### src/rtl/ifu_fetch_if.sv
// Fetch-unit bus bundle: instruction-memory read port, decode-side queue
// head, redirect request and the delivered-instruction counter.
interface ifu_fetch_if;
  logic        jump_i;
  logic [31:0] jump_addr_i;
  logic        id_ready_i;
  logic        iram_rd_o;
  logic [31:0] pc_n_o;
  logic [31:0] inst_i;
  logic        inst_valid_o;
  logic [31:0] inst_o;
  logic [31:0] inst_pc_o;
  logic [31:0] fetch_cnt_o;

  // The fetch unit itself.
  modport master (
    input  jump_i, jump_addr_i, id_ready_i, inst_i,
    output iram_rd_o, pc_n_o, inst_valid_o, inst_o, inst_pc_o, fetch_cnt_o
  );

  // The environment: decode stage plus instruction memory.
  modport slave (
    output jump_i, jump_addr_i, id_ready_i, inst_i,
    input  iram_rd_o, pc_n_o, inst_valid_o, inst_o, inst_pc_o, fetch_cnt_o
  );
endinterface

### src/rtl/ifu_fetch.sv
// Instruction fetch unit: issues sequential reads to a 1-cycle-latency
// instruction memory, buffers responses in a small queue for decode and
// handles single-cycle redirects that flush everything in flight.
module ifu_fetch #(
  parameter logic [31:0] RST_PC = 32'h0800_0000,
  parameter int          QDEPTH = 2
) (
  input  logic        clk,
  input  logic        rst,
  ifu_fetch_if.master bus
);
  localparam int             PW       = (QDEPTH > 2) ? 2 : 1;
  localparam logic [3:0]     QDEPTH_W = 4'(QDEPTH);
  localparam logic [PW-1:0]  PTR_LAST = PW'(QDEPTH - 1);

  logic [31:0]   fetch_pc_q, fetch_pc_d;
  logic [2:0]    count_q, count_d;
  logic          inflight_q, inflight_d;
  logic [31:0]   inflight_pc_q, inflight_pc_d;
  logic          discard_q, discard_d;
  logic [PW-1:0] head_q, head_d;
  logic [PW-1:0] tail_q, tail_d;
  logic [31:0]   fetch_cnt_q, fetch_cnt_d;
  logic [31:0]   inst_mem_q [QDEPTH];
  logic [31:0]   pc_mem_q [QDEPTH];

  logic          pop_s;
  logic          push_s;
  logic          issue_s;
  logic [3:0]    occ_s;
  logic [31:0]   target_s;
  logic          unused_addr_s;

  // Queue pointer advance with explicit wrap at the last slot.
  function automatic logic [PW-1:0] next_ptr(input logic [PW-1:0] p);
    return (p == PTR_LAST) ? {PW{1'b0}} : (p + PW'(1));
  endfunction

  assign unused_addr_s = ^bus.jump_addr_i[1:0];
  assign target_s      = {bus.jump_addr_i[31:2], 2'b00};

  // Handshake decode: a read may issue only if its response is certain to
  // find a free slot once the current head pop is accounted for.
  always_comb begin
    pop_s   = (count_q != 3'd0) & bus.id_ready_i;
    occ_s   = {1'b0, count_q} + {3'b000, inflight_q} - {3'b000, pop_s};
    issue_s = ~bus.jump_i & (occ_s < QDEPTH_W);
    push_s  = inflight_q & ~discard_q & ~bus.jump_i;
  end

  // Memory read port; a redirect bypasses the queue check in its own cycle.
  always_comb begin
    if (rst) begin
      bus.iram_rd_o = 1'b0;
      bus.pc_n_o    = RST_PC;
    end else if (bus.jump_i) begin
      bus.iram_rd_o = 1'b1;
      bus.pc_n_o    = target_s;
    end else begin
      bus.iram_rd_o = issue_s;
      bus.pc_n_o    = fetch_pc_q;
    end
  end

  // Next-state: a redirect flushes the queue and makes the target read the
  // only one in flight; otherwise push/pop/issue update independently.
  always_comb begin
    fetch_cnt_d = pop_s ? (fetch_cnt_q + 32'd1) : fetch_cnt_q;
    if (bus.jump_i) begin
      count_d       = 3'd0;
      head_d        = {PW{1'b0}};
      tail_d        = {PW{1'b0}};
      fetch_pc_d    = target_s + 32'd4;
      inflight_pc_d = target_s;
      inflight_d    = 1'b1;
      discard_d     = 1'b0;
    end else begin
      count_d   = count_q + {2'b00, push_s} - {2'b00, pop_s};
      head_d    = pop_s ? next_ptr(head_q) : head_q;
      tail_d    = push_s ? next_ptr(tail_q) : tail_q;
      discard_d = discard_q;
      if (issue_s) begin
        inflight_d    = 1'b1;
        inflight_pc_d = fetch_pc_q;
        fetch_pc_d    = fetch_pc_q + 32'd4;
      end else begin
        inflight_d    = 1'b0;
        inflight_pc_d = inflight_pc_q;
        fetch_pc_d    = fetch_pc_q;
      end
    end
  end

  // Control state registers.
  always_ff @(posedge clk or posedge rst) begin
    if (rst) begin
      fetch_pc_q    <= RST_PC;
      count_q       <= 3'd0;
      inflight_q    <= 1'b0;
      inflight_pc_q <= 32'd0;
      discard_q     <= 1'b0;
      head_q        <= {PW{1'b0}};
      tail_q        <= {PW{1'b0}};
      fetch_cnt_q   <= 32'd0;
    end else begin
      fetch_pc_q    <= fetch_pc_d;
      count_q       <= count_d;
      inflight_q    <= inflight_d;
      inflight_pc_q <= inflight_pc_d;
      discard_q     <= discard_d;
      head_q        <= head_d;
      tail_q        <= tail_d;
      fetch_cnt_q   <= fetch_cnt_d;
    end
  end

  // Queue storage: responses land at the tail tagged with their address.
  always_ff @(posedge clk or posedge rst) begin
    if (rst) begin
      for (int i = 0; i < QDEPTH; i++) begin
        inst_mem_q[i] <= 32'd0;
        pc_mem_q[i]   <= 32'd0;
      end
    end else if (push_s) begin
      inst_mem_q[tail_q] <= bus.inst_i;
      pc_mem_q[tail_q]   <= inflight_pc_q;
    end else begin
      inst_mem_q[tail_q] <= inst_mem_q[tail_q];
      pc_mem_q[tail_q]   <= pc_mem_q[tail_q];
    end
  end

  assign bus.inst_valid_o = (count_q != 3'd0);
  assign bus.inst_o       = inst_mem_q[head_q];
  assign bus.inst_pc_o    = pc_mem_q[head_q];
  assign bus.fetch_cnt_o  = fetch_cnt_q;
endmodule

### src/flat_wrapper.sv
// flat-port wrapper written by rule: the top's interface ports become plain ports
module ifu_fetch_flat 
#(
  parameter logic [31:0] RST_PC = 32'h0800_0000,
  parameter int          QDEPTH = 2
)
  (clk, rst, bus_jump_i, bus_jump_addr_i, bus_id_ready_i, bus_inst_i, bus_iram_rd_o, bus_pc_n_o, bus_inst_valid_o, bus_inst_o, bus_inst_pc_o, bus_fetch_cnt_o);
  ifu_fetch_if bus_i ();
  input  logic clk;
  input  logic rst;
  input wire logic [$bits(bus_i.jump_i)-1:0] bus_jump_i;
  input wire logic [$bits(bus_i.jump_addr_i)-1:0] bus_jump_addr_i;
  input wire logic [$bits(bus_i.id_ready_i)-1:0] bus_id_ready_i;
  input wire logic [$bits(bus_i.inst_i)-1:0] bus_inst_i;
  output wire logic [$bits(bus_i.iram_rd_o)-1:0] bus_iram_rd_o;
  output wire logic [$bits(bus_i.pc_n_o)-1:0] bus_pc_n_o;
  output wire logic [$bits(bus_i.inst_valid_o)-1:0] bus_inst_valid_o;
  output wire logic [$bits(bus_i.inst_o)-1:0] bus_inst_o;
  output wire logic [$bits(bus_i.inst_pc_o)-1:0] bus_inst_pc_o;
  output wire logic [$bits(bus_i.fetch_cnt_o)-1:0] bus_fetch_cnt_o;
  assign bus_i.jump_i = bus_jump_i;
  assign bus_i.jump_addr_i = bus_jump_addr_i;
  assign bus_i.id_ready_i = bus_id_ready_i;
  assign bus_i.inst_i = bus_inst_i;
  assign bus_iram_rd_o = bus_i.iram_rd_o;
  assign bus_pc_n_o = bus_i.pc_n_o;
  assign bus_inst_valid_o = bus_i.inst_valid_o;
  assign bus_inst_o = bus_i.inst_o;
  assign bus_inst_pc_o = bus_i.inst_pc_o;
  assign bus_fetch_cnt_o = bus_i.fetch_cnt_o;
  ifu_fetch #(.RST_PC(RST_PC), .QDEPTH(QDEPTH)) u_core (.clk(clk), .rst(rst), .bus(bus_i));
endmodule
### config.mk
export PLATFORM = ihp-sg13g2
export DESIGN_NAME = ifu_fetch_flat
export DESIGN_NICKNAME = d
export VERILOG_FILES = /design/src/rtl/ifu_fetch_if.sv /design/src/rtl/ifu_fetch.sv /design/src/flat_wrapper.sv
export SDC_FILE = /design/constraint.sdc
export NUM_CORES = 1
export LEC_CHECK = 0
export ABC_CLOCK_PERIOD_IN_PS = 4650
export BUFFER_PORTS_ARGS = -buffer_cell sg13g2_buf_2
export CAP_MARGIN = 20
export CORE_MARGIN = 20
export CORE_UTILIZATION = 31
export DETAILED_ROUTE_END_ITERATION = 10
export GPL_ROUTABILITY_DRIVEN = 0
export PLACE_DENSITY = 0.58
export SLEW_MARGIN = 40
export SYNTH_ARGS = -nofsm -noshare
export SYNTH_HDL_FRONTEND = slang
export SYNTH_SLANG_ARGS = --single-unit
### constraint.sdc
create_clock -name clk -period 4.65 [get_ports clk]
set_input_delay 0.2325 -clock clk [delete_from_list [all_inputs] [get_ports clk]]
set_output_delay 0.2325 -clock clk [all_outputs]
set_load 0.02 [all_outputs]
==> results of run 1 <==
-- where the power goes --
group          internal [mW]  switching (mW)
logic                  0.551           0.524
clock network           1.17           0.599
registers               3.19           0.170
total                   4.91            1.29
-- cells in the final DEF, fill, tap and decap left out, types with 8 or more instances in the layout --
master	instances
a21oi_1	54
and2_1	35
and4_1	12
buf_1	110
buf_16	33
buf_2	194
buf_8	9
dfrbpq_1	226
inv_1	9
mux2_1	219
nand2_1	103
nand3_1	23
nand4_1	14
nor2_1	25
nor2b_1	8
nor3_1	10
nor4_2	14
o21ai_1	38
xnor2_1	49
xor2_1	35
-- path summary, 6_finish.rpt --
check	startpoint	end	slack [ns]
max reg2reg	u_core.count_q[0]	u_core.inflight_pc_q[9]	2.46
min reg2reg	u_core.pc_mem_q[32]	u_core.pc_mem_q[32]	0.27
max in group asynchronous	rst	u_core.inst_mem_q[17]	3.07
min	bus_inst_i[13]	u_core.inst_mem_q[45]	0.13
min in group asynchronous	rst	u_core.fetch_pc_q[31]	0.38
max	bus_jump_i	u_core.fetch_pc_q[26]	2.27
-- cell families (layout without fill, tap and decap cells) --
group	Yosys count	in the layout	share of synthesized area
mux	221	221	0.1930
compound gates	104	104	0.04754
buf+inv	84	356	0.04248
flops	226	226	0.5323
other cells	1	2	0.0003490
simple gates	275	275	0.1257
xor+xnor	84	84	0.05862
-- per-layer routing --
metal	vias up	GRT usage	share of wire	wire length [um]
Metal5	-	0	0	0
Metal3	73	0.1124	0.50	21700
Metal1	4173	-	-	-
Metal2	3668	0.1395	0.49	21160
Metal4	0	0	0.013	575
-- worst max-delay path, stage by stage --
cell	delay, ns
buf_2	0.10
buf_1	0.20
buf_1	0.21
mux2_2	0.19
and2_1	0.21
nand4_1	0.49
buf_1	0.28
buf_1	0.21
nor4_2	0.17
xor2_1	0.14
mux2_1	0.11
-- sequential cells by signal, indices dropped and copies added, names as in the netlist --
name	cells
u_core.head_q	1
u_core.inflight_pc_q	30
u_core.inst_mem_q	64
u_core.bus.fetch_cnt_o	32
u_core.count_q	3
u_core.fetch_pc_q	30
u_core.inflight_q	1
u_core.tail_q	1
u_core.pc_mem_q	64
-- layout make-up --
type | count | area, um^2
tie | 2 | 14.52
fill | 4069 | 41280
sequential | 226 | 11070
multi-input combinational | 684 | 8836
timing repair buffer | 304 | 2558
clock buffer | 42 | 1709
inverter | 10 | 56.25
==> run summary, run 1 <==
Max-fanout violation count - 0
Input/output buffers - 193
CTS buffer count - 38
Share of layout cells above drive strength 1 - 0.2050
Post-Place Worst Slack - 1.915 ns
Mean Syn Cell Area - 20.90 um^2
Syn-to-layout area delta - 16.57%
Starting Density - 0.3174
WHS - 0.1336 ns
Design area - 0.02425 mm^2
Nets@finish - 1334
Final-report max-slew violation count - 0
Fin Clk Skew - 0.009547 ns
WL/cell - 34.26 um
Final antenna diode count - 0
CTS Sinks - 226
Final setup viols - 0
Die Ht - 299.0 um
Final period utilization - 0.5115
Num rows - 67
HPWL after DPL - 33760 um
H-tree depth - 3
Bufs on Longest Clock Path - 3
Skew-Pair Late Insertion Delay - 0.29 ns
Core area - 0.06552 mm^2
Largest area contributor in the netlist - dfrbpq_1
Static leakage - 2735 nW
Vias in the first global route - 8753
Residual DRC - 0
Post-CTS Resized - 0
Pre-Repair DR Iteration Count - 5
Top_reg_cell synth - dfrbpq_1
Setup Crit Path Kind - in -> reg
Hold Crit Class - in -> reg
Tapcell Cnt - 0
CTS tree - done
DP Cell Count - 1226
Post-CTS setup buffers - 0
Crit path DAT - 2.55 ns
Fmax - 420.4 MHz
Synth Instances - 995
Area post-placement - 0.02254 mm^2
YS warnings - 1
Final Hold Vio Count - 0
Fin util - 0.3700
First-pass GRT wire length - 64710 um
Root buf cell - buf_8
IO Count - 198
Final worst setup slack - 2.271 ns
Hold Path Stages - 2
Vias - 7914
Crit path launch type - input port
PnR Total Power - 6.207 mW
Worst-path fanout max - 8
Initial antenna violation count - 0
Unrepaired setup endpoints after global routing - no
Starting DRC count in detailed routing - 341
Layout Cells excl Fill - 1268
Largest net degree at the start of global routing - 9
Rel. slew slack - 0.7939
Worst Path Required - 4.82 ns
Gr usage total - 0.06242
Setup TNS Final - 0 ns
Final global-route overflow total - 0
Top-area cell type share of the netlist area - 0.5323
MaxCap Viol Count - 0
Yosys reg bits - 226
Most common cell in the synthesized netlist - dfrbpq_1
Synth cell count leaders - dfrbpq_1, mux2_1, nand2_1
Max VDD drop - 0.003892 V
Clock Pin Slew Worst Setup and Hold Paths - 0.03 ns
Fin crit period - 2.379 ns
Width of the die - 299.0 um
R2r worst-path depth - 11
P per Cell Area - 256.0 mW/mm^2
Post-synthesis sequential area ratio - 0.5323
Mapped Area - 0.02080 mm^2
Synth cell types - 38
Ranking of synthesized cells by area - dfrbpq_1, mux2_1, nand2_1
Crit. End Element - register
Status - finished, final reports clean
DR vias/cell - 6.241
Post-route ant nets - 0
# hold bufs at CTS - 0
Die ar. - 0.08941 mm^2
Slew @ Worst Pin - 0.5167 ns
Final WL - 43440 um
No activity file was read; power rests on OpenSTA's default activity.
==> run 2, diff against run 1 <==
- ABC_CLOCK_PERIOD_IN_PS: 4650 -> 2100
- clock period: 4.65 -> 2.1 ns (I/O delays scaled with it)
==> run summary, run 2 (synthesis results as in run 1) <==
WL Metal4 - 349 um (-39%)
Most frequent cells in the layout - dfrbpq_1, mux2_1, buf_2
Fin Clk Skew - 0.01124 ns (+0.001695 ns)
CP max stage delay - 0.25 ns (-0.24 ns)
Rel. slew slack - 0.8737 (+0.07980)
Post-route ant nets - 0 (unchanged)
Max-fanout violation count - 0 (unchanged)
Design area - 0.02503 mm^2 (+3.2%)
CTS tree - done
Vias - 8089 (+2.2%)
Final Hold Vio Count - 0 (unchanged)
IO Count - 198 (unchanged)
Unrepaired setup endpoints after global routing - no
R2r worst-path depth - 7 (-4)
Final period utilization - 0.7854
Setup TNS Final - 0 ns (unchanged)
Post-CTS setup buffers - 0 (unchanged)
Pre-Repair DR Iteration Count - 4 (-1)
P per Cell Area - 552.1 mW/mm^2 (+120%)
Tapcell Cnt - 0 (unchanged)
Starting Density - 0.3174 (unchanged)
Hold Crit Class - in -> reg
Hold Path Stages - 3 (+1)
CP delay by family, top - buffers and inverters
Core area - 0.06552 mm^2 (unchanged)
Vias in the first global route - 8778 (+0.29%)
Largest net degree at the start of global routing - 9 (unchanged)
Crit path cell chain - buf_2, buf_2, buf_1, inv_2, buf_1, buf_1, buf_1, nand2_1, a21oi_1, buf_2
Status - finished, final reports clean
Worst Path Required - 2.00 ns (-2.82 ns)
Post-Place Worst Slack - 0.2803 ns (-1.635 ns)
Crit path DAT - 1.54 ns (-1.01 ns)
Wire length on Metal3 - 21260 um (-2.0%)
Width of the die - 299.0 um (unchanged)
DR vias/cell - 6.100 (-2.3%)
Clock Pin Slew Worst Setup and Hold Paths - 0.02 ns (about the same)
Num rows - 67 (unchanged)
Cell count along the critical path - 10 (-1)
Bufs on Longest Clock Path - 3 (unchanged)
Final global-route overflow total - 0 (unchanged)
Final worst setup slack - 0.4508 ns (-1.821 ns)
WL/cell - 33.65 um (-1.8%)
Commonest non-fill, non-tap cell in the layout - dfrbpq_1
Initial antenna violation count - 0 (unchanged)
Input/output buffers - 193 (unchanged)
Setup Crit Path Kind - in -> out
First-pass GRT wire length - 65810 um (+1.7%)
Critical path's slowest cell - buf_1
Final-report max-slew violation count - 0 (unchanged)
Area post-placement - 0.02276 mm^2 (+1.0%)
Max VDD drop - 0.01038 V (+170%)
MaxCap Viol Count - 0 (unchanged)
CTS buffer count - 38 (unchanged)
WHS - 0.02739 ns (-0.1062 ns)
Share of layout cells above drive strength 1 - 0.2097 (+0.004606)
Nets@finish - 1392 (+4.3%)
Post-CTS Resized - 0 (unchanged)
Die ar. - 0.08941 mm^2 (unchanged)
CP bufs+invs - 8 (+3)
Final setup viols - 0 (unchanged)
H-tree depth - 3 (unchanged)
Crit path launch type - input port
Fmax - 606.3 MHz
# hold bufs at CTS - 27 (+27)
Residual DRC - 0 (unchanged)
Starting DRC count in detailed routing - 345 (+1.2%)
Final WL - 44630 um (+2.7%)
Gr usage total - 0.06401 (+0.001594)
Skew-Pair Late Insertion Delay - 0.29 ns (about the same)
Die Ht - 299.0 um (unchanged)
CTS Sinks - 226 (unchanged)
Root buf cell - buf_8
HPWL after DPL - 35170 um (+4.2%)
CP most frequent cell - buf_1
Syn-to-layout area delta - 20.33%
Worst-path fanout max - 8 (unchanged)
Fin crit period - 1.649 ns
Slew @ Worst Pin - 0.3166 ns (-0.2001 ns)
Crit. End Element - output port
Metal2 wire length - 23020 um (+8.8%)
Static leakage - 2705 nW (-1.1%)
Final antenna diode count - 0 (unchanged)
[run 2: changes by cell type in the layout (fill, tap and decap cells not counted), sizes merged]
cell         before  now
buf             346  370
dlygate4sd3       0   34
[run 2: cell type report]
cell class	count	area (um^2)
multi-input combinational	684	8836
sequential	226	11070
tie	2	14.52
inverter	10	61.69
timing repair buffer	362	3335
clock buffer	42	1709
fill	4009	40500
[run 2: per-layer routing]
layer,global-route usage,up-vias,share of wire
Metal5,0,-,0
Metal4,0,0,0.0078
Metal1,-,4299,-
Metal3,0.1098,60,0.48
Metal2,0.1501,3730,0.52
[run 2: worst reg2reg max path, delay by kind of cell, from the launching register on]
| family | cells | stage delay [ns] |
|---|---|---|
| xor+xnor | 1 | 0.11 |
| buf+inv | 2 | 0.36 |
| flops | 1 | 0.26 |
| simple gates | 4 | 0.79 |
[run 2: path summary, 6_finish.rpt]
check	end	from	slack [ns]
min in group asynchronous	u_core.pc_mem_q[18]	rst	0.14
max	bus_pc_n_o[29]	bus_jump_i	0.45
max reg2reg	u_core.bus.fetch_cnt_o[17]	u_core.count_q[0]	0.46
min reg2reg	u_core.pc_mem_q[0]	u_core.pc_mem_q[0]	0.27
min	u_core.inflight_pc_q[4]	bus_jump_addr_i[4]	0.03
max in group asynchronous	u_core.pc_mem_q[46]	rst	1.22
[run 2: stage by stage]
step / std cells / power [mW] / util
finish: 1326 / 13.82 / 0.3820
global route: 1326 / 14.34 / 0.3820
CTS: 1319 / 13.93 / 0.3802
detailed placement: 1250 / 9.966 / 0.3474
global placement: 1250 / 9.927 / 0.3474
floorplan: 996 / 9.022 / -
[run 2: report_power, final]
group / switching, mW / internal (mW)
clock network: 1.32 / 2.59
logic: 1.20 / 1.27
registers: 0.375 / 7.06
==> run 3, diff against run 2 <==
- ABC_CLOCK_PERIOD_IN_PS: 2100 -> 1500
- clock period: 2.1 -> 1.5 ns (I/O delays scaled with it)
==> run summary, run 3 (synthesis results as in run 1) <==
Width of the die - 299.0 um (unchanged)
Post-Place Worst Slack - -0.04491 ns (-0.3252 ns)
CTS Sinks - 226 (unchanged)
CTS buffer count - 38 (unchanged)
Residual DRC - 0 (unchanged)
P per Cell Area - 742.9 mW/mm^2 (+35%)
Crit path cell chain - nand2b_1, a221oi_1, nor2_2, buf_4, buf_1, nor2_1, xnor2_1, a21oi_1
CP max stage delay - 0.30 ns (+0.05 ns)
Share of layout cells above drive strength 1 - 0.2324 (+0.02274)
Hold Crit Class - in -> reg
Post-route ant nets - 0 (unchanged)
Final worst setup slack - 0.08141 ns (-0.3693 ns)
Critical path's slowest cell - a221oi_1
Crit path launch type - register
Die Ht - 299.0 um (unchanged)
Final global-route overflow total - 0 (unchanged)
Final period utilization - 0.9457
Final antenna diode count - 0 (unchanged)
Starting DRC count in detailed routing - 327 (-5.2%)
Most frequent cells in the layout - buf_2, dfrbpq_1, mux2_1
WL/cell - 31.85 um (-5.4%)
Setup Crit Path Kind - reg -> reg
Initial antenna violation count - 0 (unchanged)
CP delay by family, top - compound AO/OA/AOI/OAI gates
Pre-Repair DR Iteration Count - 4 (unchanged)
WHS - 0.02289 ns (-0.004500 ns)
Skew-Pair Late Insertion Delay - 0.29 ns (about the same)
Crit path DAT - 1.58 ns (+0.04 ns)
Tapcell Cnt - 0 (unchanged)
Num rows - 67 (unchanged)
DR vias/cell - 5.940 (-2.6%)
Bufs on Longest Clock Path - 3 (unchanged)
H-tree depth - 3 (unchanged)
Crit. End Element - register
Die ar. - 0.08941 mm^2 (unchanged)
Vias in the first global route - 9291 (+5.8%)
Layout Cells excl Fill - 1420 (+7.1%)
MaxCap Viol Count - 0 (unchanged)
CP bufs+invs - 2 (-6)
Vias - 8435 (+4.3%)
CTS tree - done
Clock Pin Slew Worst Setup and Hold Paths - 0.03 ns (about the same)
Worst Path Required - 1.66 ns (-0.34 ns)
Fmax - 704.9 MHz
Final setup viols - 0 (unchanged)
HPWL after DPL - 35280 um (+0.32%)
Fin util - 0.4012 (+0.01922)
First-pass GRT wire length - 67340 um (+2.3%)
Rel. slew slack - 0.8712 (-0.002550)
Gr usage total - 0.06489 (+0.0008818)
Core area - 0.06552 mm^2 (unchanged)
Final-report max-slew violation count - 0 (unchanged)
IO Count - 198 (unchanged)
Nets@finish - 1486 (+6.8%)
Fin crit period - 1.419 ns
Final WL - 45230 um (+1.4%)
DP Cell Count - 1319 (+5.5%)
Input/output buffers - 193 (unchanged)
Starting Density - 0.3174 (unchanged)
Largest net degree at the start of global routing - 9 (unchanged)
Syn-to-layout area delta - 26.39%
Max VDD drop - 0.008458 V (-19%)
Worst-path fanout max - 6 (-2)
Status - finished, final reports clean
Final Hold Vio Count - 0 (unchanged)
Root buf cell - buf_8
Slew @ Worst Pin - 0.3230 ns (+0.006395 ns)
Max-fanout violation count - 0 (unchanged)
Fin Clk Skew - 0.006733 ns (-0.004509 ns)
Static leakage - 2646 nW (-2.2%)
[run 3: cell count changes in the layout (fill, tap and decap cells not counted), moves of 2 or more]
cell / previous run / this run
buf_4: 3 / 17
dfrbpq_2: 0 / 2
buf_8: 9 / 25
buf_1: 117 / 147
dlygate4sd3_1: 34 / 52
dfrbpq_1: 226 / 224
buf_2: 208 / 224
[run 3: per-stage QoR]
stage / setup TNS (ns) / power, mW / cell area [um^2]
detailed placement: -0.2105 / 14.09 / 23630
finish: 0 / 19.53 / 26290
CTS: -0.004176 / 19.69 / 26220
global route: -0.006240 / 20.25 / 26290
floorplan: 0 / 12.62 / 20820
global placement: -0.05399 / 14.04 / 23630
[run 3: tightest hold or removal path, stage by stage]
cell and delay (ns):
buf_2 0.08, nand2_1 0.07, o21ai_1 0.05
[run 3: area by class of cell]
cell class	count	area, um^2
Clock buffer	42	1709
Fill cell	3964	39240
Inverter	10	70.76
Multi-Input combinational cell	684	8845
Sequential cell	226	11080
Tie cell	2	14.52
Timing Repair Buffer	456	4572
[run 3: timing repair]
action / in CTS / in global routing
setup endpoints to repair: 13 / 9
resized for setup: 6 / 8
hold endpoints to repair: 84 / 0
hold buffers: 52 / 0
setup buffers: 1 / 6
pin swaps: 2 / 5
[run 3: path summary, 6_finish.rpt]
path / start / end / slack, ns / cells after the start
min reg2reg: u_core.pc_mem_q[0] / u_core.pc_mem_q[0] / 0.27 / 1
max: u_core.count_q[0] / u_core.fetch_pc_q[11] / 0.08 / 8
min: bus_jump_addr_i[25] / u_core.inflight_pc_q[25] / 0.02 / 3
min in group asynchronous: rst / u_core.inflight_pc_q[18] / 0.10 / 2
max reg2reg: u_core.count_q[0] / u_core.fetch_pc_q[11] / 0.08 / 8
max in group asynchronous: rst / u_core.fetch_pc_q[9] / 0.81 / 5
[run 3: power breakdown]
| group | switching [mW] | internal, mW | total, mW |
|---|---|---|---|
| logic | 1.73 | 1.95 | 3.68 |
| clock network | 1.82 | 3.63 | 5.45 |
| registers | 0.503 | 9.89 | 10.4 |
[run 3: layer usage]
metal	global-route usage	wire length, um
Metal3	0.1097	21130
Metal2	0.1539	23720
Metal5	0	0
Metal4	0.0002882	384
